The PDK used here is ASAP7 with modified .lib files: the timing, capacitance and power values were changed, while the .lef, .gds and wire RC files are unchanged. All results below are for the modified .lib, and differ from what the original PDK gives.

--- config.mk ---
export PLATFORM = asap7
export DESIGN_NAME = conv_encoder_framer_flat
export DESIGN_NICKNAME = d
export VERILOG_FILES = /design/src/rtl/conv_encoder_framer_pkg.sv /design/src/rtl/conv_encoder_framer_if.sv /design/src/rtl/conv_encoder_framer_core.sv /design/src/rtl/conv_encoder_framer.sv /design/src/flat_wrapper.sv
export SDC_FILE = /design/constraint.sdc
export NUM_CORES = 1
export LEC_CHECK = 0
export BUFFER_PORTS_ARGS = -buffer_cell BUFx4_ASAP7_75t_R
export CAP_MARGIN = 20
export CORE_MARGIN = 1
export CORE_UTILIZATION = 40
export CORNER = TC
export CTS_BUF_LIST = BUFx4_ASAP7_75t_R
export CTS_CLUSTER_SIZE = 10
export DETAILED_ROUTE_END_ITERATION = 12
export SYNTH_ARGS = -nofsm -noshare
export SYNTH_HDL_FRONTEND = slang
export SYNTH_SLANG_ARGS = --single-unit
export TC_NLDM_LIB_FILES = /design/modified/asap7sc7p5t_AO_RVT_TT_nldm_211120.lib /design/modified/asap7sc7p5t_INVBUF_RVT_TT_nldm_220122.lib /design/modified/asap7sc7p5t_OA_RVT_TT_nldm_211120.lib /design/modified/asap7sc7p5t_SIMPLE_RVT_TT_nldm_211120.lib /design/modified/asap7sc7p5t_SEQ_RVT_TT_nldm_220123.lib
--- constraint.sdc ---
# times in ps, capacitances in fF
create_clock -name clk -period 1400 [get_ports clk]
set_clock_uncertainty 10 [all_clocks]
set_input_delay 140 -clock clk [delete_from_list [all_inputs] [get_ports clk]]
set_output_delay 140 -clock clk [all_outputs]
set_load 0.5 [all_outputs]
--- src/rtl/conv_encoder_framer_pkg.sv ---
// Shared convolutional-code definitions (K=7, rate 1/2) for the encoder/framer and the Viterbi decoder.
package conv_code_pkg;

    localparam int K = 7;
    localparam logic [K-1:0] G0 = 7'o171;
    localparam logic [K-1:0] G1 = 7'o133;
    localparam int SOFT_W = 3;

    typedef enum logic [1:0] {IDLE, DATA, TAIL} state_t;

    // Hard decision to soft value: 0 -> strong zero, 1 -> strong one.
    function automatic logic [SOFT_W-1:0] soft_map(input logic b);
        return {SOFT_W{b}};
    endfunction

endpackage

--- src/rtl/conv_encoder_framer_if.sv ---
// Byte-in / soft-symbol-out stream bundle of the convolutional encoder framer.
interface conv_encoder_framer_if;
    import conv_code_pkg::*;

    logic [7:0]          s_data;
    logic                s_last;
    logic                s_valid;
    logic                s_ready;
    logic [2*SOFT_W-1:0] m_sym;
    logic                m_valid;
    logic                m_ready;
    logic                m_last;

    modport master (
        output s_data, s_last, s_valid, m_ready,
        input  s_ready, m_sym, m_valid, m_last
    );

    modport slave (
        input  s_data, s_last, s_valid, m_ready,
        output s_ready, m_sym, m_valid, m_last
    );

endinterface

--- src/rtl/conv_encoder_framer_core.sv ---
// Encoder core: parity taps over {u, sr} and the K-1 bit state register advanced per issued symbol.
module conv_enc_core
    import conv_code_pkg::*;
(
    input  logic clk,
    input  logic rst,
    input  logic i_u,
    input  logic i_adv,
    output logic o_c0,
    output logic o_c1
);

    logic [K-2:0] r_sr;
    logic [K-1:0] w_reg;

    assign w_reg = {i_u, r_sr};
    assign o_c0  = ^(w_reg & G0);
    assign o_c1  = ^(w_reg & G1);

    always_ff @(posedge clk) begin
        if (rst) begin
            r_sr <= '0;
        end else if (i_adv) begin
            r_sr <= w_reg[K-1:1];
        end
    end

endmodule

--- src/rtl/conv_encoder_framer.sv ---
// K=7 rate-1/2 convolutional encoder with byte serializer, one-entry hold buffer and zero-tail framing.
module conv_encoder_framer
    import conv_code_pkg::*;
(
    input  logic                  clk,
    input  logic                  rst,
    conv_encoder_framer_if.slave  bus,
    output logic                  busy
);

    state_t              r_state, w_state_nxt;
    logic [7:0]          r_work, w_work_nxt;
    logic                r_work_last, w_work_last_nxt;
    logic [3:0]          r_bit_cnt, w_bit_cnt_nxt;
    logic [2:0]          r_tail_cnt, w_tail_cnt_nxt;
    logic [7:0]          r_hold_byte, w_hold_byte_nxt;
    logic                r_hold_last, w_hold_last_nxt;
    logic                r_hold_valid, w_hold_valid_nxt;
    logic [2*SOFT_W-1:0] r_m_sym;
    logic                r_m_valid, r_m_last;

    logic w_acc, w_out_free, w_work_empty, w_refill;
    logic w_issue, w_u, w_sym_last, w_c0, w_c1;

    assign bus.s_ready  = !rst && !r_hold_valid;
    assign w_acc        = bus.s_valid && bus.s_ready;
    assign w_out_free   = !r_m_valid || bus.m_ready;
    assign w_work_empty = (r_state == IDLE) || ((r_state == DATA) && (r_bit_cnt == 4'd8));

    conv_enc_core u_core (
        .clk   (clk),
        .rst   (rst),
        .i_u   (w_u),
        .i_adv (w_issue),
        .o_c0  (w_c0),
        .o_c1  (w_c1)
    );

    always_comb begin
        w_state_nxt      = r_state;
        w_work_nxt       = r_work;
        w_work_last_nxt  = r_work_last;
        w_bit_cnt_nxt    = r_bit_cnt;
        w_tail_cnt_nxt   = r_tail_cnt;
        w_hold_byte_nxt  = r_hold_byte;
        w_hold_last_nxt  = r_hold_last;
        w_hold_valid_nxt = r_hold_valid;
        w_issue          = 1'b0;
        w_u              = 1'b0;
        w_sym_last       = 1'b0;
        w_refill         = 1'b0;

        if (w_acc && !w_work_empty) begin
            w_hold_byte_nxt  = bus.s_data;
            w_hold_last_nxt  = bus.s_last;
            w_hold_valid_nxt = 1'b1;
        end

        case (r_state)
            IDLE, DATA: begin
                if (w_work_empty) begin
                    // Empty working register: a fresh byte encodes its MSB in the accept cycle.
                    if (w_acc) begin
                        w_state_nxt     = DATA;
                        w_work_last_nxt = bus.s_last;
                        if (w_out_free) begin
                            w_issue       = 1'b1;
                            w_u           = bus.s_data[7];
                            w_work_nxt    = {bus.s_data[6:0], 1'b0};
                            w_bit_cnt_nxt = 4'd1;
                        end else begin
                            w_work_nxt    = bus.s_data;
                            w_bit_cnt_nxt = 4'd0;
                        end
                    end
                end else if (w_out_free) begin
                    w_issue       = 1'b1;
                    w_u           = r_work[7];
                    w_work_nxt    = {r_work[6:0], 1'b0};
                    w_bit_cnt_nxt = r_bit_cnt + 4'd1;
                    if (r_bit_cnt == 4'd7) begin
                        if (r_work_last) begin
                            w_state_nxt    = TAIL;
                            w_tail_cnt_nxt = 3'd0;
                        end else begin
                            w_refill = 1'b1;
                        end
                    end
                end
            end
            TAIL: begin
                if (w_out_free) begin
                    w_issue        = 1'b1;
                    w_tail_cnt_nxt = r_tail_cnt + 3'd1;
                    if (r_tail_cnt == 3'(K-2)) begin
                        w_sym_last  = 1'b1;
                        w_state_nxt = IDLE;
                        w_refill    = 1'b1;
                    end
                end
            end
            default: w_state_nxt = IDLE;
        endcase

        // Refill the working register at a byte boundary; with nothing pending DATA idles at bit_cnt=8.
        if (w_refill) begin
            if (r_hold_valid) begin
                w_work_nxt       = r_hold_byte;
                w_work_last_nxt  = r_hold_last;
                w_bit_cnt_nxt    = 4'd0;
                w_hold_valid_nxt = 1'b0;
                w_state_nxt      = DATA;
            end else if (w_acc) begin
                w_work_nxt       = bus.s_data;
                w_work_last_nxt  = bus.s_last;
                w_bit_cnt_nxt    = 4'd0;
                w_hold_valid_nxt = 1'b0;
                w_state_nxt      = DATA;
            end
        end
    end

    always_ff @(posedge clk) begin
        if (rst) begin
            r_state      <= IDLE;
            r_work       <= '0;
            r_work_last  <= 1'b0;
            r_bit_cnt    <= '0;
            r_tail_cnt   <= '0;
            r_hold_byte  <= '0;
            r_hold_last  <= 1'b0;
            r_hold_valid <= 1'b0;
            r_m_sym      <= '0;
            r_m_valid    <= 1'b0;
            r_m_last     <= 1'b0;
        end else begin
            r_state      <= w_state_nxt;
            r_work       <= w_work_nxt;
            r_work_last  <= w_work_last_nxt;
            r_bit_cnt    <= w_bit_cnt_nxt;
            r_tail_cnt   <= w_tail_cnt_nxt;
            r_hold_byte  <= w_hold_byte_nxt;
            r_hold_last  <= w_hold_last_nxt;
            r_hold_valid <= w_hold_valid_nxt;
            if (w_issue) begin
                r_m_sym   <= {soft_map(w_c0), soft_map(w_c1)};
                r_m_valid <= 1'b1;
                r_m_last  <= w_sym_last;
            end else if (bus.m_ready) begin
                r_m_valid <= 1'b0;
                r_m_last  <= 1'b0;
            end
        end
    end

    assign bus.m_sym   = r_m_sym;
    assign bus.m_valid = r_m_valid;
    assign bus.m_last  = r_m_last;
    assign busy        = (r_state != IDLE);

endmodule

--- src/flat_wrapper.sv ---
// flat-port wrapper written by rule: the top's interface ports become plain ports
module conv_encoder_framer_flat import conv_code_pkg::*;
  (clk, rst, busy, bus_s_data, bus_s_last, bus_s_valid, bus_m_ready, bus_s_ready, bus_m_sym, bus_m_valid, bus_m_last);
  conv_encoder_framer_if bus_i ();
  input  logic clk;
  input  logic rst;
  output logic busy;
  input wire logic [$bits(bus_i.s_data)-1:0] bus_s_data;
  input wire logic [$bits(bus_i.s_last)-1:0] bus_s_last;
  input wire logic [$bits(bus_i.s_valid)-1:0] bus_s_valid;
  input wire logic [$bits(bus_i.m_ready)-1:0] bus_m_ready;
  output wire logic [$bits(bus_i.s_ready)-1:0] bus_s_ready;
  output wire logic [$bits(bus_i.m_sym)-1:0] bus_m_sym;
  output wire logic [$bits(bus_i.m_valid)-1:0] bus_m_valid;
  output wire logic [$bits(bus_i.m_last)-1:0] bus_m_last;
  assign bus_i.s_data = bus_s_data;
  assign bus_i.s_last = bus_s_last;
  assign bus_i.s_valid = bus_s_valid;
  assign bus_i.m_ready = bus_m_ready;
  assign bus_s_ready = bus_i.s_ready;
  assign bus_m_sym = bus_i.m_sym;
  assign bus_m_valid = bus_i.m_valid;
  assign bus_m_last = bus_i.m_last;
  conv_encoder_framer u_core (.clk(clk), .rst(rst), .bus(bus_i), .busy(busy));
endmodule
--- asap7_excerpts/config.mk ---
# From asap7/config.mk (excerpt)
# A value set with ?= is a default, which the design's own settings replace.
export DONT_USE_CELLS          = *x1p*_ASAP7* *xp*_ASAP7*
export DONT_USE_CELLS          += SDF* ICG*
export MIN_ROUTING_LAYER       ?= M2
export MIN_CLK_ROUTING_LAYER   ?= M4
export MAX_ROUTING_LAYER       ?= M7
--- asap7_excerpts/tech.lef ---
# From asap7/lef/asap7_tech_1x_201209.lef (excerpt)
LAYER M1
  TYPE ROUTING ;
  DIRECTION VERTICAL ;
  PITCH 0.036 ;
  WIDTH 0.018 ;
END M1
LAYER M2
  TYPE ROUTING ;
  DIRECTION HORIZONTAL ;
  WIDTH 0.018 ;
  PITCH 0.045 0.036 ;
END M2
LAYER M3
  TYPE ROUTING ;
  DIRECTION VERTICAL ;
  PITCH 0.036 ;
  WIDTH 0.018 ;
END M3
LAYER M4
  TYPE ROUTING ;
  DIRECTION HORIZONTAL ;
  PITCH 0.048 ;
  WIDTH 0.024 ;
END M4
LAYER M5
  TYPE ROUTING ;
  DIRECTION VERTICAL ;
  PITCH 0.048 ;
  WIDTH 0.024 ;
END M5
LAYER M6
  TYPE ROUTING ;
  DIRECTION HORIZONTAL ;
  PITCH 0.064 ;
  WIDTH 0.032 ;
END M6
LAYER M7
  TYPE ROUTING ;
  DIRECTION VERTICAL ;
  PITCH 0.064 ;
  WIDTH 0.032 ;
  TYPE ROUTING ;
  DIRECTION VERTICAL ;
END M7
# From asap7/lef/asap7sc7p5t_28_R_1x_220121a.lef (excerpt)
SITE asap7sc7p5t
  CLASS CORE ;
  SIZE 0.054 BY 0.270 ;
END asap7sc7p5t
--- asap7_excerpts/setRC.tcl ---
# From asap7/setRC.tcl (excerpt)
# Resistance in kohm and capacitance in fF, per um of wire. Final timing uses extracted values instead.
set_layer_rc -layer M2 -resistance 4.62311E-02 -capacitance 1.84542E-01
set_layer_rc -layer M3 -resistance 3.63251E-02 -capacitance 1.53955E-01
set_layer_rc -layer M4 -resistance 2.03083E-02 -capacitance 1.89434E-01
set_layer_rc -layer M5 -resistance 1.93005E-02 -capacitance 1.71593E-01
set_layer_rc -layer M6 -resistance 1.18619E-02 -capacitance 1.76146E-01
set_layer_rc -layer M7 -resistance 1.25311E-02 -capacitance 1.47030E-01
set_wire_rc -signal -resistance 3.23151E-02 -capacitance 1.73323E-01
set_wire_rc -clock -resistance 5.13971E-02 -capacitance 1.44549E-01
--- asap7_excerpts/modified/cells.lib ---
/* modified .lib (not the original values) */
/* Excerpt of the modified library that the flow read. It holds, for a selection of cell families,
   the type with the most instances after synthesis of run 1. Some cells of the worst setup path
   after layout of run 1 are included. Delay tables are given for some arcs of that path, cut to the
   rows and columns near its slews and loads. Of an arc's conditions, only those that set its delay
   on the path are kept. Further tables are examples, with their first few index points only. All
   files have the units and conditions of the first. Everything else is left out. */
/* /design/modified/asap7sc7p5t_AO_RVT_TT_nldm_211120.lib (modified) */
library (asap7sc7p5t_AO_RVT_TT_nldm_211120) {
  delay_model : table_lookup;
  capacitive_load_unit (1,ff);
  leakage_power_unit : "1pW";
  time_unit : "1ps";
  voltage_unit : "1V";
  nom_voltage : 0.7;
  lu_table_template (delay_template_7x7_x1) {
    variable_1 : input_net_transition;
    variable_2 : total_output_net_capacitance;
  }
  power_lut_template (power_template_7x7_x1) {
    variable_1 : input_transition_time;
    variable_2 : total_output_net_capacitance;
  }
  cell (AO21x1_ASAP7_75t_R) {
    area : 0.08748;
    leakage_power () {
      value : 146.813;
    }
    pin (Y) {
      direction : output;
      function : "(A1 * A2) + (B)";
      timing () {
        related_pin : "A1";
        timing_sense : positive_unate;
        timing_type : combinational;
        cell_rise (delay_template_7x7_x1) {
          index_1 ("5, 10");
          index_2 ("0.72, 1.44, 2.88");
          values ( \
            "28.1036, 33.6196, 43.6428", \
            "29.971, 35.4843, 45.4983" \
          );
        }
      }
      internal_power () {
        related_pin : "B";
        when : "(!A1 * !A2)";
        rise_power (power_template_7x7_x1) {
          index_1 ("5, 10, 20");
          index_2 ("0.72, 1.44, 2.88");
          values ( \
            "0.0667075, 0.0693832, 0.0715737", \
            "0.0639619, 0.0664864, 0.0687575", \
            "0.0612718, 0.0633994, 0.0662653" \
          );
        }
      }
    }
    pin (A1) {
      direction : input;
      capacitance : 0.706152;
      rise_capacitance : 0.706152;
      fall_capacitance : 0.695298;
    }
    pin (A2) {
      direction : input;
      capacitance : 0.723925;
      rise_capacitance : 0.723925;
      fall_capacitance : 0.723405;
    }
    pin (B) {
      direction : input;
      capacitance : 0.724836;
      rise_capacitance : 0.716928;
      fall_capacitance : 0.724836;
    }
  }
}
/* /design/modified/asap7sc7p5t_INVBUF_RVT_TT_nldm_220122.lib (modified) */
library (asap7sc7p5t_INVBUF_RVT_TT_nldm_211120) {
  lu_table_template (delay_template_7x7_x1) {
    variable_1 : input_net_transition;
    variable_2 : total_output_net_capacitance;
  }
  cell (BUFx2_ASAP7_75t_R) {
    area : 0.0729;
    leakage_power () {
      value : 221.01;
    }
    pin (Y) {
      direction : output;
      function : "A";
      timing () {
        related_pin : "A";
        timing_sense : positive_unate;
        timing_type : combinational;
        cell_rise (delay_template_7x7_x1) {
          index_1 ("5, 10");
          index_2 ("1.44, 2.88, 5.76");
          values ( \
            "23.652, 28.2827, 36.6273", \
            "26.1347, 30.6682, 39.1656" \
          );
        }
      }
    }
    pin (A) {
      direction : input;
      capacitance : 0.817447;
      rise_capacitance : 0.817447;
      fall_capacitance : 0.817372;
    }
  }
  cell (INVx1_ASAP7_75t_R) {
    area : 0.04374;
    leakage_power () {
      value : 97.2017;
    }
    pin (Y) {
      direction : output;
      function : "!A";
      timing () {
        related_pin : "A";
        timing_sense : negative_unate;
        timing_type : combinational;
        cell_fall (delay_template_7x7_x1) {
          index_1 ("80, 160, 320");
          index_2 ("2.88, 5.76");
          values ( \
            "40.1679, 57.0424", \
            "53.6823, 77.1112", \
            "70.888, 103.247" \
          );
        }
      }
    }
    pin (A) {
      direction : input;
      capacitance : 0.737714;
      rise_capacitance : 0.737714;
      fall_capacitance : 0.73738;
    }
  }
}
/* /design/modified/asap7sc7p5t_OA_RVT_TT_nldm_211120.lib (modified) */
library (asap7sc7p5t_OA_RVT_TT_nldm_211120) {
  lu_table_template (delay_template_7x7_x1) {
    variable_1 : input_net_transition;
    variable_2 : total_output_net_capacitance;
  }
  power_lut_template (power_template_7x7_x1) {
    variable_1 : input_transition_time;
    variable_2 : total_output_net_capacitance;
  }
  cell (OA211x2_ASAP7_75t_R) {
    area : 0.11664;
    leakage_power () {
      value : 272.527;
    }
    pin (Y) {
      direction : output;
      function : "(A1 * B * C) + (A2 * B * C)";
      internal_power () {
        related_pin : "C";
        when : "(!A1 * A2 * B)";
        rise_power (power_template_7x7_x1) {
          index_1 ("5, 10");
          index_2 ("1.44, 2.88");
          values ( \
            "0.187925, 0.194097", \
            "0.185956, 0.192268" \
          );
        }
      }
    }
    pin (A1) {
      direction : input;
      capacitance : 0.654043;
      rise_capacitance : 0.647385;
      fall_capacitance : 0.654043;
    }
    pin (A2) {
      direction : input;
      capacitance : 0.692657;
      rise_capacitance : 0.692312;
      fall_capacitance : 0.692657;
    }
    pin (B) {
      direction : input;
      capacitance : 0.527708;
      rise_capacitance : 0.527708;
      fall_capacitance : 0.519316;
    }
    pin (C) {
      direction : input;
      capacitance : 0.541968;
      rise_capacitance : 0.541968;
      fall_capacitance : 0.530447;
    }
  }
  cell (OAI22x1_ASAP7_75t_R) {
    area : 0.1458;
    pin (Y) {
      direction : output;
      function : "(!A1 * !A2) + (!B1 * !B2)";
      timing () {
        related_pin : "B1";
        timing_sense : negative_unate;
        timing_type : combinational;
        when : "(A1 * A2 * !B2)";
        cell_rise (delay_template_7x7_x1) {
          index_1 ("20, 40, 80");
          index_2 ("5.76, 11.52");
          values ( \
            "46.6716, 75.6607", \
            "53.4076, 82.743", \
            "66.3339, 96.6991" \
          );
        }
      }
    }
    pin (A1) {
      direction : input;
      capacitance : 1.43416;
      rise_capacitance : 1.41265;
      fall_capacitance : 1.43416;
    }
    pin (A2) {
      direction : input;
      capacitance : 1.61899;
      rise_capacitance : 1.61899;
      fall_capacitance : 1.61643;
    }
    pin (B1) {
      direction : input;
      capacitance : 1.31152;
      rise_capacitance : 1.30927;
      fall_capacitance : 1.31152;
    }
    pin (B2) {
      direction : input;
      capacitance : 1.5032;
      rise_capacitance : 1.5032;
      fall_capacitance : 1.48244;
    }
  }
}
/* /design/modified/asap7sc7p5t_SIMPLE_RVT_TT_nldm_211120.lib (modified) */
library (asap7sc7p5t_SIMPLE_RVT_TT_nldm_211120) {
  lu_table_template (delay_template_7x7_x1) {
    variable_1 : input_net_transition;
    variable_2 : total_output_net_capacitance;
  }
  cell (AND2x2_ASAP7_75t_R) {
    area : 0.08748;
    leakage_power () {
      value : 354.993;
    }
    pin (Y) {
      direction : output;
      function : "(A * B)";
      timing () {
        related_pin : "A";
        timing_sense : positive_unate;
        timing_type : combinational;
        cell_fall (delay_template_7x7_x1) {
          index_1 ("20, 40, 80, 160");
          index_2 ("2.88, 5.76");
          values ( \
            "50.5008, 59.841", \
            "62.4132, 71.8454", \
            "80.4417, 90.3374", \
            "105.898, 116.399" \
          );
        }
      }
      timing () {
        related_pin : "B";
        timing_sense : positive_unate;
        timing_type : combinational;
        cell_rise (delay_template_7x7_x1) {
          index_1 ("40, 80, 160, 320");
          index_2 ("1.44, 2.88, 5.76");
          values ( \
            "51.6585, 58.1479, 69.4077", \
            "63.5878, 70.1478, 81.4938", \
            "79.2707, 86.1916, 97.6114", \
            "98.2831, 106.169, 118.152" \
          );
        }
      }
    }
    pin (A) {
      direction : input;
      capacitance : 0.710489;
      rise_capacitance : 0.710489;
      fall_capacitance : 0.691051;
    }
    pin (B) {
      direction : input;
      capacitance : 0.773693;
      rise_capacitance : 0.773257;
      fall_capacitance : 0.773693;
    }
  }
  cell (AND4x2_ASAP7_75t_R) {
    area : 0.11664;
    pin (Y) {
      direction : output;
      function : "(A * B * C * D)";
      timing () {
        related_pin : "B";
        timing_sense : positive_unate;
        timing_type : combinational;
        cell_rise (delay_template_7x7_x1) {
          index_1 ("40, 80, 160");
          index_2 ("1.44, 2.88, 5.76");
          values ( \
            "74.9384, 83.3068, 96.7737", \
            "88.2764, 96.8252, 110.711", \
            "108.061, 116.851, 131.05" \
          );
        }
      }
    }
    pin (A) {
      direction : input;
      capacitance : 0.87333;
      rise_capacitance : 0.871907;
      fall_capacitance : 0.87333;
    }
    pin (B) {
      direction : input;
      capacitance : 0.810198;
      rise_capacitance : 0.810198;
      fall_capacitance : 0.794126;
    }
    pin (C) {
      direction : input;
      capacitance : 0.806564;
      rise_capacitance : 0.806564;
      fall_capacitance : 0.788558;
    }
    pin (D) {
      direction : input;
      capacitance : 0.83175;
      rise_capacitance : 0.83175;
      fall_capacitance : 0.813098;
    }
  }
  cell (NAND2x1_ASAP7_75t_R) {
    area : 0.08748;
    leakage_power () {
      value : 106.746;
    }
    pin (Y) {
      direction : output;
      function : "(!A) + (!B)";
      timing () {
        related_pin : "A";
        timing_sense : negative_unate;
        timing_type : combinational;
        cell_rise (delay_template_7x7_x1) {
          index_1 ("5, 10");
          index_2 ("0.72, 1.44");
          values ( \
            "18.7826, 24.1478", \
            "21.8874, 27.4287" \
          );
        }
      }
    }
    pin (A) {
      direction : input;
      capacitance : 1.0694;
      rise_capacitance : 1.0694;
      fall_capacitance : 1.03029;
    }
    pin (B) {
      direction : input;
      capacitance : 1.06956;
      rise_capacitance : 1.06795;
      fall_capacitance : 1.06956;
    }
  }
  cell (NOR2x1_ASAP7_75t_R) {
    area : 0.08748;
    leakage_power () {
      value : 146.072;
    }
    pin (Y) {
      direction : output;
      function : "(!A * !B)";
      timing () {
        related_pin : "A";
        timing_sense : negative_unate;
        timing_type : combinational;
        cell_rise (delay_template_7x7_x1) {
          index_1 ("5, 10, 20");
          index_2 ("0.72, 1.44");
          values ( \
            "16.7131, 21.7654", \
            "19.4207, 24.5129", \
            "23.7197, 29.386" \
          );
        }
      }
    }
    pin (A) {
      direction : input;
      capacitance : 1.09148;
      rise_capacitance : 1.05048;
      fall_capacitance : 1.09148;
    }
    pin (B) {
      direction : input;
      capacitance : 1.10873;
      rise_capacitance : 1.10873;
      fall_capacitance : 1.10603;
    }
  }
  cell (OR3x1_ASAP7_75t_R) {
    area : 0.08748;
    leakage_power () {
      value : 201.524;
    }
    pin (Y) {
      direction : output;
      function : "(A) + (B) + (C)";
      timing () {
        related_pin : "A";
        timing_sense : positive_unate;
        timing_type : combinational;
        cell_rise (delay_template_7x7_x1) {
          index_1 ("5, 10, 20");
          index_2 ("0.72, 1.44, 2.88");
          values ( \
            "14.7682, 18.1652, 24.6206", \
            "16.6282, 20.0187, 26.4844", \
            "19.8195, 23.2182, 29.6909" \
          );
        }
      }
    }
    pin (A) {
      direction : input;
      capacitance : 0.727556;
      rise_capacitance : 0.727556;
      fall_capacitance : 0.724977;
    }
    pin (B) {
      direction : input;
      capacitance : 0.680266;
      rise_capacitance : 0.666344;
      fall_capacitance : 0.680266;
    }
    pin (C) {
      direction : input;
      capacitance : 0.680618;
      rise_capacitance : 0.665397;
      fall_capacitance : 0.680618;
    }
  }
  cell (XNOR2x2_ASAP7_75t_R) {
    area : 0.16038;
    leakage_power () {
      value : 342.979;
    }
    pin (Y) {
      direction : output;
      function : "(A * B) + (!A * !B)";
      timing () {
        related_pin : "A";
        timing_sense : positive_unate;
        timing_type : combinational;
        when : "B";
        cell_rise (delay_template_7x7_x1) {
          index_1 ("5, 10, 20");
          index_2 ("1.44, 2.88, 5.76");
          values ( \
            "37.7615, 44.1343, 55.0785", \
            "39.7525, 46.1245, 57.0708", \
            "43.6292, 49.9801, 60.8856" \
          );
        }
      }
    }
    pin (A) {
      direction : input;
      capacitance : 1.07965;
      rise_capacitance : 1.07492;
      fall_capacitance : 1.07965;
    }
    pin (B) {
      direction : input;
      capacitance : 1.04379;
      rise_capacitance : 1.04379;
      fall_capacitance : 0.927705;
    }
  }
}
/* /design/modified/asap7sc7p5t_SEQ_RVT_TT_nldm_220123.lib (modified) */
library (asap7sc7p5t_SEQ_RVT_TT_nldm_220123) {
  lu_table_template (delay_template_7x7) {
    variable_1 : input_net_transition;
    variable_2 : total_output_net_capacitance;
  }
  power_lut_template (passive_power_template_7x1) {
    variable_1 : input_transition_time;
  }
  cell (DFFHQNx1_ASAP7_75t_R) {
    area : 0.2916;
    leakage_power () {
      value : 284.874;
    }
    pin (QN) {
      direction : output;
      function : "IQN";
      timing () {
        related_pin : "CLK";
        timing_sense : non_unate;
        timing_type : rising_edge;
        cell_rise (delay_template_7x7) {
          index_1 ("10, 20, 40");
          index_2 ("11.52, 23.04");
          values ( \
            "125.912, 184.34", \
            "130.084, 188.518", \
            "137.019, 195.433" \
          );
        }
      }
    }
    pin (CLK) {
      direction : input;
      capacitance : 0.517462;
      rise_capacitance : 0.517169;
      fall_capacitance : 0.517462;
      internal_power () {
        when : "(!D * !QN)";
        fall_power (passive_power_template_7x1) {
          index_1 ("5, 10, 20");
          values ( \
            "0.4935, 0.490548, 0.485475" \
          );
        }
      }
    }
    pin (D) {
      direction : input;
      capacitance : 0.609116;
      rise_capacitance : 0.609116;
      fall_capacitance : 0.60572;
    }
    ff (IQN,IQNN) {
      clocked_on : "CLK";
      next_state : "!D";
    }
  }
}
Results with the modified .lib:
== Word level (Yosys, flattened, before mapping) ==
Index checks and enable logic that the tools add are counted.

* Register bits after elaboration: 40
* Bits in latches: 0
* Memory bits (writable): 0
* Memory bits (read-only): 0
* Input port bits: 13
* Output and inout bits: 10
* Word-level logic and storage cells: 105
* Memories kept: 0

* Add/subtract/negate cells: 2
* Multipliers: 0
* Div/mod/pow operators: 0
* $lt $le $gt $ge: 0
* Equality and inequality tests: 10
* Shift operators: 0
* Multiplexer cells: 63
* Bitwise operators: 0
* Reduce and logical (&&, ||, !) cells: 18

{| class="wikitable"
|+ Operator list
! cell !! count
|-
| 8-bit 2-to-1 mux || 8
|-
| 1-bit 2-to-1 mux || 29
|-
| 4-bit 2-to-1 mux || 7
|-
| 2-bit 2-to-1 mux || 10
|-
| 3-bit 2-to-1 mux || 5
|-
| 7-bit parity || 2
|-
| 2-bit by 1-bit != test with 1-bit output, second input constant || 4
|-
| 3-bit case mux with 2 select lines || 1
|-
| 6-bit AND reduction || 1
|-
| 2-bit nonzero test || 3
|-
| 4-bit by 1-bit adder with 4-bit output, second input constant || 1
|-
| 4-bit by 3-bit equality test with 1-bit output, second input constant || 1
|-
| 4-bit equality test, second input constant || 1
|-
| 1-bit logical AND || 4
|-
| 1-bit logical NOT || 4
|-
| 1-bit case mux with 2 select lines || 2
|-
| 2-bit case mux with 2 select lines || 1
|-
| 3-bit by 1-bit adder with 3-bit output, second input constant || 1
|-
| 3-bit equality test, second input constant || 1
|-
| 2-bit by 1-bit equality test with 1-bit output, second input constant || 1
|-
| 2-bit equality test, second input constant || 1
|-
| 2-bit logical NOT || 1
|-
| 1-bit logical OR || 2
|-
| 2-bit != test, second input constant || 1
|-
| 2-bit OR reduction || 1
|}

== Depth between registers and ports, before layout ==
Gate-level depths: netlist of run 1.

* Word-level depth: 9
* Gate-level depth with buffers: 8

== By module ==
A second synthesis of run 1 with hierarchy kept.

* Cell total of the unflattened synthesis: 256
* Area total of the unflattened synthesis: 32.761 µm²

{| class="wikitable"
|+ By module, submodules not included
! module !! instances !! cells each !! area an instance (µm²) !! seq. area each (µm²)
|-
| conv_encoder_framer || 1 || 228 || 28.693 || 9.331
|-
| conv_enc_core || 1 || 28 || 4.068 || 1.750
|}

== Worst setup path before layout of run 1 ==
Ideal clock, no wire load.

* Path kind: in2reg
* Start: in bus_m_ready
* End: reg u_core.r_bit_cnt[1]
* Library setup time: 25.6 ps
* Arrival: 494.9 ps
* Required time: 1,364.4 ps
* Slack: 869.4 ps
* Cell stages on the path: 7
* Buffers on the path: 1
* Path through: OR2x2 -> BUFx6f -> AND3x1 -> AND2x2 -> OAI22x1 -> AND2x2 -> AND4x2

* Longest elaborated chain between the ends: 7
* Elaborated cells between the ends (all ways): 11
* Those cells by class: mux (10); reduce/logical (1)

{| class="wikitable"
|+ RTL lines
! element !! RTL line !! text
|-
| from (decl) || flat_wrapper.sv:11 || <nowiki>input wire logic [$bits(bus_i.m_ready)-1:0] bus_m_ready;</nowiki>
|-
| 1-bit logical OR (*) || conv_encoder_framer.sv:27 || <nowiki>assign w_out_free = !r_m_valid || bus.m_ready;</nowiki>
|-
| 4-bit 2-to-1 mux || conv_encoder_framer.sv:76 || <nowiki>end else if (w_out_free) begin</nowiki>
|-
| 4-bit 2-to-1 mux || conv_encoder_framer.sv:61 || <nowiki>if (w_work_empty) begin</nowiki>
|-
| 4-bit 2-to-1 mux || conv_encoder_framer.sv:59 || <nowiki>case (r_state)</nowiki>
|-
| 4-bit 2-to-1 mux || conv_encoder_framer.sv:113 || <nowiki>end else if (w_acc) begin</nowiki>
|-
| 4-bit 2-to-1 mux || conv_encoder_framer.sv:107 || <nowiki>if (r_hold_valid) begin</nowiki>
|-
| 4-bit 2-to-1 mux (*) || conv_encoder_framer.sv:106 || <nowiki>if (w_refill) begin</nowiki>
|-
| to (signal assigned) || conv_encoder_framer.sv:140 || <nowiki>r_bit_cnt <= w_bit_cnt_nxt;</nowiki>
|-
| to (decl) || conv_encoder_framer.sv:14 || <nowiki>logic [3:0] r_bit_cnt, w_bit_cnt_nxt;</nowiki>
|}

Every way passes the cells marked *; elsewhere a longest branch is shown, timed or not.
A chain may end at the register's enable or synchronous reset.

== Worst setup path in the final report of run 1 ==
* Start: reg u_core.r_state[1]
* End: reg u_core.r_bit_cnt[1]

* Longest elaborated chain between the ends: 8
* Elaborated cells between the ends (all ways): 13
* Those cells by class: eq/ne (2); mux (7); reduce/logical (4)

{| class="wikitable"
|+ RTL lines
! element !! RTL line !! text
|-
| from (decl) || conv_encoder_framer.sv:11 || <nowiki>state_t r_state, w_state_nxt;</nowiki>
|-
| from (signal assigned) || conv_encoder_framer.sv:137 || <nowiki>r_state <= w_state_nxt;</nowiki>
|-
| 2-bit by 1-bit equality test with 1-bit output || conv_encoder_framer.sv:28, conv_encoder_framer.sv:59 ||
|-
| 1-bit logical AND || conv_encoder_framer.sv:28 || <nowiki>assign w_work_empty = (r_state == IDLE) || ((r_state == DATA) && (r_bit_cnt == 4'd8));</nowiki>
|-
| 1-bit logical OR || conv_encoder_framer.sv:28 ||
|-
| 4-bit 2-to-1 mux || conv_encoder_framer.sv:61 ||
|-
| 4-bit 2-to-1 mux || conv_encoder_framer.sv:59 ||
|-
| 4-bit 2-to-1 mux || conv_encoder_framer.sv:113 ||
|-
| 4-bit 2-to-1 mux || conv_encoder_framer.sv:107 ||
|-
| 4-bit 2-to-1 mux (*) || conv_encoder_framer.sv:106 ||
|}

Marks and branches as above.

== Use of the excerpt's cells after synthesis of run 1 ==
{| class="wikitable"
|+ Cells by type
! library cell !! count !! total area (µm²)
|-
| DFFHQNx1 || 38 || 11.081
|-
| INVx1 || 33 || 1.443
|-
| AO21x1 || 20 || 1.750
|-
| OA211x2 || 18 || 2.100
|-
| AND2x2 || 18 || 1.575
|-
| NAND2x1 || 12 || 1.050
|-
| OR3x1 || 11 || 0.962
|-
| BUFx2 || 11 || 0.802
|-
| NOR2x1 || 9 || 0.787
|-
| XNOR2x2 || 5 || 0.802
|-
| AND4x2 || 3 || 0.350
|-
| OAI22x1 || 1 || 0.146
|-
| types not in the excerpt (26) || 92 || 11.416
|-
| all cells || 271 || 34.263
|}

== Slew, load and delay along the final worst setup path of run 1 ==
With extracted wires. A load is pins plus wire; the timer also models wire resistance, so a delay can differ from the table's value at that load.

* Path kind: reg2reg
* Launch clock arrival: 84.4 ps

{| class="wikitable"
|+ Arc by arc
! library cell !! arc !! transitions !! wire delay to the input (ps) !! input transition (ps) !! fanout !! load capacitance (fF) !! cell delay (ps) !! output arrival (ps)
|-
| DFFHQNx1 || CLK->QN || rise->rise || 0.0 || 34.2 || 14 || 15.30 || 152.7 || 237.0
|-
| INVx1 || A->Y || rise->fall || 2.4 || 189.8 || 4 || 3.28 || 60.3 || 299.8
|-
| AND2x2 || A->Y || fall->fall || 0.1 || 73.7 || 5 || 4.07 || 81.5 || 381.4
|-
| AND2x2 || A->Y || fall->fall || 0.2 || 36.9 || 4 || 4.21 || 64.7 || 446.3
|-
| OAI22x1 || B1->Y || fall->rise || 0.5 || 36.1 || 10 || 8.68 || 66.3 || 513.1
|-
| AND2x2 || B->Y || rise->rise || 1.2 || 125.9 || 4 || 3.55 || 81.9 || 596.2
|-
| AND4x2 || B->Y || rise->rise || 0.3 || 41.7 || 1 || 0.66 || 71.0 || 667.5
|}

* Arrival: 667.6 ps
* Required time: 1,456.6 ps
* Slack: 789.0 ps

Results with the modified .lib:
==> summary.md, run 1 <==
| Metric | Value |
|---|---|
| Tcrit/Tclk final | `43.64%` |
| TritonCTS buffer count | `5` |
| Vias per cell | `7.169` |
| Post-cts gate resize count | `0` |
| Ys flop type | `DFFHQNx1` |
| Share of layout cells above drive strength 1 | `34.63%` |
| Residual DRC count | `0` |
| Power consumption | `0.06825 mW` |
| Netlist cell types | `38` |
| Ranking of synthesized cells by area | `DFFHQNx1 (32%), OA211x2 (6.1%), AO21x1 (5.1%)` |
| Most frequent cells after synthesis | `DFFHQNx1 (38), INVx1 (33), AO21x1 (20)` |
| Fin crit period | `611.0 ps` |
| Setup TNS | `0 ps` |
| # port buffers | `22` |
| Skew-Pair Late Insertion Delay | `85 ps` |
| Slack of the critical path | `789.0 ps` |
| GPL Wtd Cong | `0.5430` |
| Horiz. Die Dim | `11.26 um` |
| Die Span Y | `11.26 um` |
| Worst slew pin tran | `216.3 ps` |
| Synth async-reset ratio | `0%` |
| I/O Pins | `23` |
| Root Buffer | `BUFx4` |
| Post-CTS setup repair buffer count | `0` |
| # diodes | `0` |
| Drt initial violations | `63` |
| GR Util All Layers | `6.715%` |
| Initial Utilization | `41.89%` |
| CP Class | `flop to flop` |
| Core Area | `81.79 um^2` |
| HPWL after detailed placement | `464.9 um` |
| CP Max Fanout | `14` |
| Clock tree from TritonCTS | `done` |
| Synth Warn # | `1` |
| Initial DRT Pass Iterations | `3` |
| F_max | `1637 MHz` |
| Via count | `2502` |
| Seq/Total Area, Yosys | `32.34%` |
| Status | `finished, final reports clean` |
| Post-layout util | `45.58%` |
| Most frequent cell after synthesis | `DFFHQNx1` |
| Clock Path Buffers | `2` |
| Drt wl/cell | `1.951 um` |
| Synth area leader | `DFFHQNx1` |
| Arrival time at the worst endpoint | `668 ps` |
| Dpl ws | `710.9 ps` |
| Largest net degree at the start of global routing | `30` |
| FF+latch count, synth | `38` |
| Final hold vios | `0` |
| Total grt overflow | `0` |
| Synth Instances | `271` |
| Final wirelength | `681 um` |
| Post-synth top area share | `32.34%` |
| Die area | `126.7 um^2` |
| CP required | `1457 ps` |
| Layout area overhead | `8.809%` |
| Post-Syn Area | `34.26 um^2` |
| Final net count | `295` |
| First-pass GRT wire length | `1.073 mm` |
| Net count after synthesis | `284` |
| Hold Buf Count CTS | `0` |
| Finish-stage setup viols | `0` |
| HP Class | `flop to flop` |
| Vias in the first global route | `2190` |
| Setup crit start kind | `flop` |
| Rel. slew slack | `32.41%` |
| Placed Area | `36.52 um^2` |
| Max cap viols | `0` |
| Max Slew Vio Count | `0` |
| RSZ-0062 raised after global routing | `no` |
| Post-DRT Antenna Nets | `0` |
| Htree depth | `2` |
| Syn avg cell area | `0.1264 um^2` |
| Peak supply drop | `520.6 uV` |
| Num rows | `33` |
| Worst Setup End Kind | `flop` |
| Final instance area | `37.28 um^2` |
| Clock transition at path regs | `34 ps` |
| Clk sinks | `38` |
| Leak | `53.15 nW` |
| Power density cells | `1831 mW/mm^2` |
logic make-up (layout without fill, tap and decap cells):
family | Yosys count | after routing | share of synthesized area, %
buf+inv | 53 | 65 | 10.47
xor+xnor | 5 | 5 | 2.340
compound gates | 90 | 90 | 31.36
flops | 38 | 38 | 32.34
simple gates | 85 | 85 | 23.49
worst max-delay path, stage by stage, from the launching register on:
cell	delay, ps
DFFHQNx1	153
INVx1	60
AND2x2	82
AND2x2	65
OAI22x1	66
AND2x2	82
AND4x2	71
power breakdown:
part | internal (mW) | switching (mW) | total [mW]
Combinational | 0.00758 | 0.0104 | 0.0180
Sequential | 0.0297 | 0.00165 | 0.0313
Clock | 0.00628 | 0.0126 | 0.0189
through the flow:
stage,std cells,hold WS [ps]
floorplan,271,78.41
global placement,341,81.22
detailed placement,341,82.53
finish,349,81.71
CTS,349,81.73
global route,349,87.65
cell type report:
class,instances,area [um^2]
clock inverters,2,0.1458
fillers,424,44.51
multi-input cells,180,19.60
inverters,34,1.589
repair buffers,23,2.333
clock buffers,6,0.6124
flip-flops and latches,38,11.08
well taps,66,1.925
worst paths after layout:
check	depth (start not counted)	startpoint	endpoint	slack, ps
hold reg to reg	2	u_core.bus.m_last	u_core.bus.m_last	82
setup / recovery	6	u_core.r_state[1]	u_core.r_bit_cnt[1]	789
setup reg to reg	6	u_core.r_state[1]	u_core.r_bit_cnt[1]	789
hold / removal	2	u_core.bus.m_last	u_core.bus.m_last	82
cells in the final DEF, fill, tap and decap left out:
master,n
AND2x2,18
AND2x4,3
AND3x1,18
AND3x2,1
AND4x1,1
AND4x2,3
AND5x1,2
AO21x1,20
AO221x1,9
AO22x1,6
AO22x2,1
AO31x2,1
AO32x1,8
AOI211x1,2
AOI21x1,5
AOI221x1,1
AOI22x1,1
BUFx3,1
BUFx4,28
DFFHQNx1,38
INVx1,33
INVx3,2
INVx8,1
NAND2x1,12
NAND2x2,3
NOR2x1,9
NOR3x1,1
OA211x2,18
OA21x2,9
OA31x2,2
OAI21x1,6
OAI22x1,1
OR2x2,2
OR3x1,11
OR4x1,1
XNOR2x2,5
metal layers:
layer | GRT usage [%] | wire length [um] | vias to the layer above
M1 | - | - | 986
M2 | 17.29 | 304 | 1389
M3 | 12.11 | 325 | 104
M4 | 1.420 | 34 | 23
M5 | 2.011 | 17 | 0
M6 | 0 | 0 | 0
M7 | 0 | 0 | -
state kept, by name, summed over array words and instances (netlist names):
signal,cells
u_core.r_hold_valid,1
u_core.bus.m_valid,1
u_core.r_bit_cnt,4
u_core.r_work_last,1
u_core.r_tail_cnt,3
u_core.u_core.r_sr,6
u_core.r_work,8
u_core.bus.m_last,1
u_core.r_hold_byte,8
u_core.bus.m_sym,2
u_core.r_state,2
u_core.r_hold_last,1
Note: power is estimated with default switching activity, not from simulation.
==> inputs of run 2 (changes only) <==
Settings changed: ABC_AREA set to 1.
Clock period 1400 ps to 630 ps, I/O delays scaled along.
Results with the modified .lib:
==> run 2 against run 1 <==
Against the previous run:
- cell count grew 16%
- setup slack worse by 760 ps
- synthesized cell count is 18% higher
- synthesized area grew 5.8%
- hold slack worse by 73 ps
- non-clock buffer count is 3 higher
- sequential share of layout area is 1.9 points lower
- power grew 130%
- count of clock-buffer cells in the layout stayed put
- routed wire length is 1.5% lower
- critical path type unchanged
- critical endpoint unchanged
- highest routed layer unchanged
==> summary.md, run 2 <==
| Metric | Value |
|---|---|
| Root Buffer | `BUFx4` |
| Slack of the critical path | `30.92 ps (-758.1 ps)` |
| Largest net degree at the start of global routing | `29 (-3.3%)` |
| Netlist cell types | `33 (-13%)` |
| Final wirelength | `671 um (-1.5%)` |
| Synth Warn # | `1 (unchanged)` |
| Clock transition at path regs | `36 ps (about the same)` |
| Vias in the first global route | `2399 (+9.5%)` |
| Final net count | `348 (+18%)` |
| RSZ-0062 raised after global routing | `no` |
| First-pass GRT wire length | `1.131 mm (+5.4%)` |
| Hold_sp | `rst` |
| Setup crit start kind | `flop` |
| Area of the multi-input gates | `19.81 um^2 (+1.1%)` |
| Total grt overflow | `0 (unchanged)` |
| Clock tree from TritonCTS | `done` |
| CP required | `687 ps (-769 ps)` |
| Die area | `132.7 um^2 (+4.7%)` |
| Synth area leader | `DFFHQNx1` |
| Post-Syn Area | `36.25 um^2 (+5.8%)` |
| Via count | `2532 (+1.2%)` |
| CP delay by family, top | `simple AND/OR/NAND/NOR gates` |
| GPL Wtd Cong | `0.5614 (+3.4%)` |
| Ys flop type | `DFFHQNx1` |
| CP Cell Sequence | `INVx3 > OR3x1 > OAI21x1 > NOR2x1 > INVx1 > OR3x1 > INVx1 > OR3x1 > NOR2x2` |
| CP Class | `flop to flop` |
| Drt wl/cell | `1.661 um (-15%)` |
| Rel. slew slack | `41.87% (+9.5 points)` |
| GR Util All Layers | `6.497% (-0.22 points)` |
| FF+latch area | `11.08 um^2 (unchanged)` |
| Clk sinks | `38 (unchanged)` |
| Post-synth top area share | `30.57% (-1.8 points)` |
| I/O Pins | `23 (unchanged)` |
| Max cap viols | `0 (unchanged)` |
| Commonest non-fill, non-tap cell in the layout | `INVx1` |
| Dpl ws | `45.48 ps (-665.5 ps)` |
| Leak | `56.48 nW (+6.3%)` |
| HPWL after detailed placement | `517.7 um (+11%)` |
| Post-DRT Antenna Nets | `0 (unchanged)` |
| Bufs and invs on worst path | `3 (+2)` |
| Syn avg cell area | `0.1129 um^2 (-11%)` |
| Arrival time at the worst endpoint | `657 ps (-11 ps)` |
| Num rows | `34 (+3.0%)` |
| Worst slew pin tran | `186.0 ps (-30.28 ps)` |
| Slowest-stage cell, CP | `NOR2x1` |
| Finish-stage setup viols | `0 (unchanged)` |
| Most frequent cells after synthesis | `INVx1 (68), DFFHQNx1 (38), OR3x1 (36)` |
| Largest regs | `u_core.r_hold_byte: 8 flops, u_core.r_work: 8 flops, u_core.u_core.r_sr: 6 flops` |
| Seq/Total Area, Yosys | `30.57% (-1.8 points)` |
| Horiz. Die Dim | `11.52 um (+2.3%)` |
| Power density cells | `3958 mW/mm^2 (+120%)` |
| CP Max Fanout | `12 (-2)` |
| Worst setup path start | `u_core.r_state[1]` |
| Initial Utilization | `41.78% (-0.11 points)` |
| Core Area | `86.75 um^2 (+6.1%)` |
| Synth Instances | `321 (+18%)` |
| Vias per cell | `6.267 (-13%)` |
| Peak supply drop | `985.3 uV (+89%)` |
| Reg2reg start | `u_core.r_state[1]` |
| Clock Path Buffers | `2 (unchanged)` |
| F_max | `1669 MHz (+2.0%)` |
| Status | `finished, final reports clean` |
| Die Span Y | `11.52 um (+2.3%)` |
| Fin crit period | `599.1 ps (-11.92 ps)` |
| Htree depth | `2 (unchanged)` |
| Slowest cell delay on critical path | `121 ps (-32 ps)` |
| Skew-Pair Late Insertion Delay | `85 ps (about the same)` |
| Max Slew Vio Count | `0 (unchanged)` |
| Post-CTS setup repair buffer count | `0 (unchanged)` |
| Most frequent cell after synthesis | `INVx1` |
| HP Class | `input port to flop` |
| Highest-count cells in the layout ignoring fill and taps | `INVx1 (67), DFFHQNx1 (38), OR3x1 (36)` |
| Net count after synthesis | `334 (+18%)` |
| # port buffers | `22 (unchanged)` |
| Post-cts gate resize count | `0 (unchanged)` |
| Ranking of synthesized cells by area | `DFFHQNx1 (31%), OAI21x1 (11%), OR3x1 (8.7%)` |
| Share of layout cells above drive strength 1 | `26.79% (-7.8 points)` |
| Synth async-reset ratio | `0% (unchanged)` |
| Worst Setup End Kind | `flop` |
| Setup TNS | `0 ps (unchanged)` |
| Most used cell, CP | `OR3x1` |
| Drt initial violations | `35 (-44%)` |
| Residual DRC count | `0 (unchanged)` |
| TritonCTS buffer count | `5 (unchanged)` |
| # diodes | `0 (unchanged)` |
| Hold Buf Count CTS | `0 (unchanged)` |
| FF+latch count, synth | `38 (unchanged)` |
| Fillers | `472 (+11%)` |
| Tcrit/Tclk final | `95.09% (+51 points)` |
| Initial DRT Pass Iterations | `4 (+1)` |
| Layout area overhead | `9.815%` |
| Final hold vios | `0 (unchanged)` |
## run 2: report_power, final
group | internal, mW | switching [mW]
combinational | 0.0159 | 0.0288
sequential | 0.0660 | 0.00420
clock | 0.0140 | 0.0286
total | 0.0959 | 0.0616
## run 2: final timing paths
| path | to | slack [ps] | cells after the start |
|---|---|---|---|
| setup reg to reg | u_core.r_bit_cnt[1] | 31 | 9 |
| hold / removal | u_core.r_work[5] | 9 | 2 |
| setup / recovery | u_core.r_bit_cnt[1] | 31 | 9 |
| hold reg to reg | u_core.u_core.r_sr[0] | 69 | 1 |
## run 2: kinds of logic (layout without fill, tap and decap cells)
kind of cell    Yosys count  in the layout  synth area share [%]
compound gates          103            103                 32.10
buf+inv                  95            110                 14.76
simple gates             82             82                 21.24
flops                    38             38                 30.57
xor+xnor                  3              3                 1.327
## run 2: area by class of cell
cell class	instances	area share, %
Sequential cell	38	27.84
Tap cell	68	4.982
Inverter	76	8.974
Clock buffer	6	1.538
Timing Repair Buffer	26	6.520
Multi-Input combinational cell	188	49.78
Clock inverter	2	0.3663
## run 2: metrics by stage
stage / total power, mW / cells / area [um^2] / util (%) / hold WS (ps)
2_1_floorplan: 0.1119 / 321 / 36.25 / - / 67.60
3_3_place_gp: 0.1180 / 396 / 39.05 / 45.01 / 69.34
3_5_place_dp: 0.1181 / 396 / 39.05 / 45.01 / 70.68
4_1_cts: 0.1588 / 404 / 39.80 / 45.88 / 8.014
5_1_grt: 0.1631 / 404 / 39.80 / 45.88 / 7.835
6_report: 0.1575 / 404 / 39.80 / 45.88 / 8.727
## run 2: per-layer routing
metal	track usage, %	wire length (um)
M2	16.50	309
M3	11.45	291
M4	1.704	45
M5	2.226	23
M6	0	0
M7	0	0
==> inputs of run 3 (changes only) <==
Settings changed: ABC_AREA 1 to 0.
Results with the modified .lib:
==> run 3 against run 2 <==
Against the previous run:
- power is 5.5% lower
- global-route usage is 0.27 points higher
- via count decreased by 1.4%
- register-to-register slack better by 49 ps
- highest routed layer unchanged
==> summary.md, run 3 (synthesis gave the netlist of run 1 again) <==
| Metric | Value |
|---|---|
| First-pass GRT wire length | `1.090 mm (-3.6%)` |
| Die area | `126.7 um^2 (-4.5%)` |
| Wire length on M4 | `48 um (+6.7%)` |
| Worst setup path start | `u_core.r_bit_cnt[0]` |
| Worst Setup End Kind | `flop` |
| Layout area overhead | `9.149%` |
| CP Class | `flop to flop` |
| Horiz. Die Dim | `11.26 um (-2.3%)` |
| Htree depth | `2 (unchanged)` |
| Status | `finished, final reports clean` |
| Setup TNS | `0 ps (unchanged)` |
| Via count | `2496 (-1.4%)` |
| Post-CTS setup repair buffer count | `0 (unchanged)` |
| Tcrit/Tclk final | `87.29% (-7.8 points)` |
| Skew-Pair Late Insertion Delay | `84 ps (about the same)` |
| Finish-stage setup viols | `0 (unchanged)` |
| Rel. slew slack | `34.04% (-7.8 points)` |
| Clock transition at path regs | `33 ps (-2 ps)` |
| Worst Reg2Reg Path Length in Cells | `6 (-3)` |
| Final wirelength | `676 um (+0.75%)` |
| Peak supply drop | `1066 uV (+8.2%)` |
| Initial Utilization | `41.89% (+0.11 points)` |
| Drt wl/cell | `1.926 um (+16%)` |
| CP Max Fanout | `10 (-2)` |
| Clock tree from TritonCTS | `done` |
| Hold path cells | `3 (+1)` |
| Arrival time at the worst endpoint | `605 ps (-52 ps)` |
| Die Span Y | `11.26 um (-2.3%)` |
| # port buffers | `22 (unchanged)` |
| Worst setup path endpoint | `u_core.bus.m_sym[3]` |
| Highest-count cells in the layout ignoring fill and taps | `DFFHQNx1 (38), INVx1 (33), BUFx4 (27)` |
| Max Slew Vio Count | `0 (unchanged)` |
| Share of layout cells above drive strength 1 | `35.09% (+8.3 points)` |
| End of the worst register-to-register path | `u_core.bus.m_sym[3]` |
| Root Buffer | `BUFx4` |
| Commonest non-fill, non-tap cell in the layout | `DFFHQNx1` |
| Hold slack | `15.57 ps (+6.842 ps)` |
| # diodes | `0 (unchanged)` |
| Largest regs | `u_core.r_hold_byte: 8 flops, u_core.r_work: 8 flops, u_core.u_core.r_sr: 6 flops` |
| Post-cts gate resize count | `0 (unchanged)` |
| Core Area | `81.79 um^2 (-5.7%)` |
| I/O Pins | `23 (unchanged)` |
| HP Class | `input port to flop` |
| Setup crit start kind | `flop` |
| Residual DRC count | `0 (unchanged)` |
| Final net count | `297 (-15%)` |
| Drt initial violations | `96 (+170%)` |
| Reg2reg start | `u_core.r_bit_cnt[0]` |
| Vias per cell | `7.111 (+13%)` |
| TritonCTS buffer count | `5 (unchanged)` |
| Post-DRT Antenna Nets | `0 (unchanged)` |
| Largest net degree at the start of global routing | `30 (+3.4%)` |
| Post-layout util | `45.72% (-0.16 points)` |
| Clk sinks | `38 (unchanged)` |
| GPL Wtd Cong | `0.5448 (-3.0%)` |
| RSZ-0062 raised after global routing | `no` |
| M2 WL | `290 um (-6.1%)` |
| Final hold vios | `0 (unchanged)` |
| Leak | `53.58 nW (-5.1%)` |
| CP required | `685 ps (-3 ps)` |
| Fin crit period | `549.9 ps (-49.15 ps)` |
| Reg-to-reg slack, setup | `80 ps (+49 ps)` |
| Vias in the first global route | `2289 (-4.6%)` |
| Max cap viols | `0 (unchanged)` |
| Hold Buf Count CTS | `0 (unchanged)` |
| Clock Path Buffers | `2 (unchanged)` |
| HPWL after detailed placement | `465.3 um (-10%)` |
| Num rows | `33 (-2.9%)` |
| Worst slew pin tran | `211.1 ps (+25.05 ps)` |
| GR Util All Layers | `6.764% (+0.27 points)` |
| F_max | `1818 MHz (+8.9%)` |
| Routed M3 length | `320 um (+10%)` |
| Initial DRT Pass Iterations | `4 (unchanged)` |
| Total grt overflow | `0 (unchanged)` |
| Placed Area | `36.70 um^2 (-6.0%)` |
| Top Layer Used | `M5` |
| Final instance area | `37.40 um^2 (-6.0%)` |
| Power density cells | `3979 mW/mm^2 (+0.53%)` |
[run 3: routing by layer]
metal  vias to the layer above  track usage, %
M4                          26           1.743
M3                         136           13.17
M6                           0               0
M5                           0           1.642
M2                        1344           16.26
M1                         990               -
M7                           -               0
[run 3: per-stage QoR]
stage | cells | setup slack [ps] | power, mW
6_report | 351 | 80.07 | 0.1488
5_1_grt | 351 | 62.97 | 0.1539
4_1_cts | 351 | 81.37 | 0.1498
3_5_place_dp | 343 | 86.38 | 0.1122
3_3_place_gp | 343 | 88.68 | 0.1123
2_1_floorplan | 271 | 127.2 | 0.1059
[run 3: power breakdown]
part           internal [mW]  leakage, nW  switching, mW  total (mW)
clock network         0.0119         1.31         0.0274      0.0393
registers             0.0660         10.4        0.00361      0.0696
logic                 0.0169         41.8         0.0230      0.0400
[run 3: layout make-up]
type,instances,area (um^2)
Clock buffer,5,0.5103
Clock inverter,3,0.1895
Fill cell,435,44.40
Inverter,34,1.589
Multi-Input combinational cell,180,19.60
Sequential cell,38,11.08
Tap cell,66,1.925
Timing Repair Buffer,25,2.508
[run 3: worst min path at each step]
stage / startpoint / to / slack, ps
6_report: bus_m_ready / u_core.bus.m_last / 16
5_1_grt: bus_m_ready / u_core.bus.m_last / 13
4_1_cts: bus_m_ready / u_core.bus.m_last / 13
3_5_place_dp: u_core.bus.m_last / u_core.bus.m_last / 82
3_3_place_gp: u_core.bus.m_last / u_core.bus.m_last / 81
2_1_floorplan: bus_m_ready / u_core.bus.m_last / 74
[run 3: worst max-delay path, cell delays in order, from the launching register on]
cell      delay [ps]
DFFHQNx1         117
AND2x4            75
AO31x2            68
NAND2x2           96
OAI21x1           68
AO21x1            65
AOI21x1           26
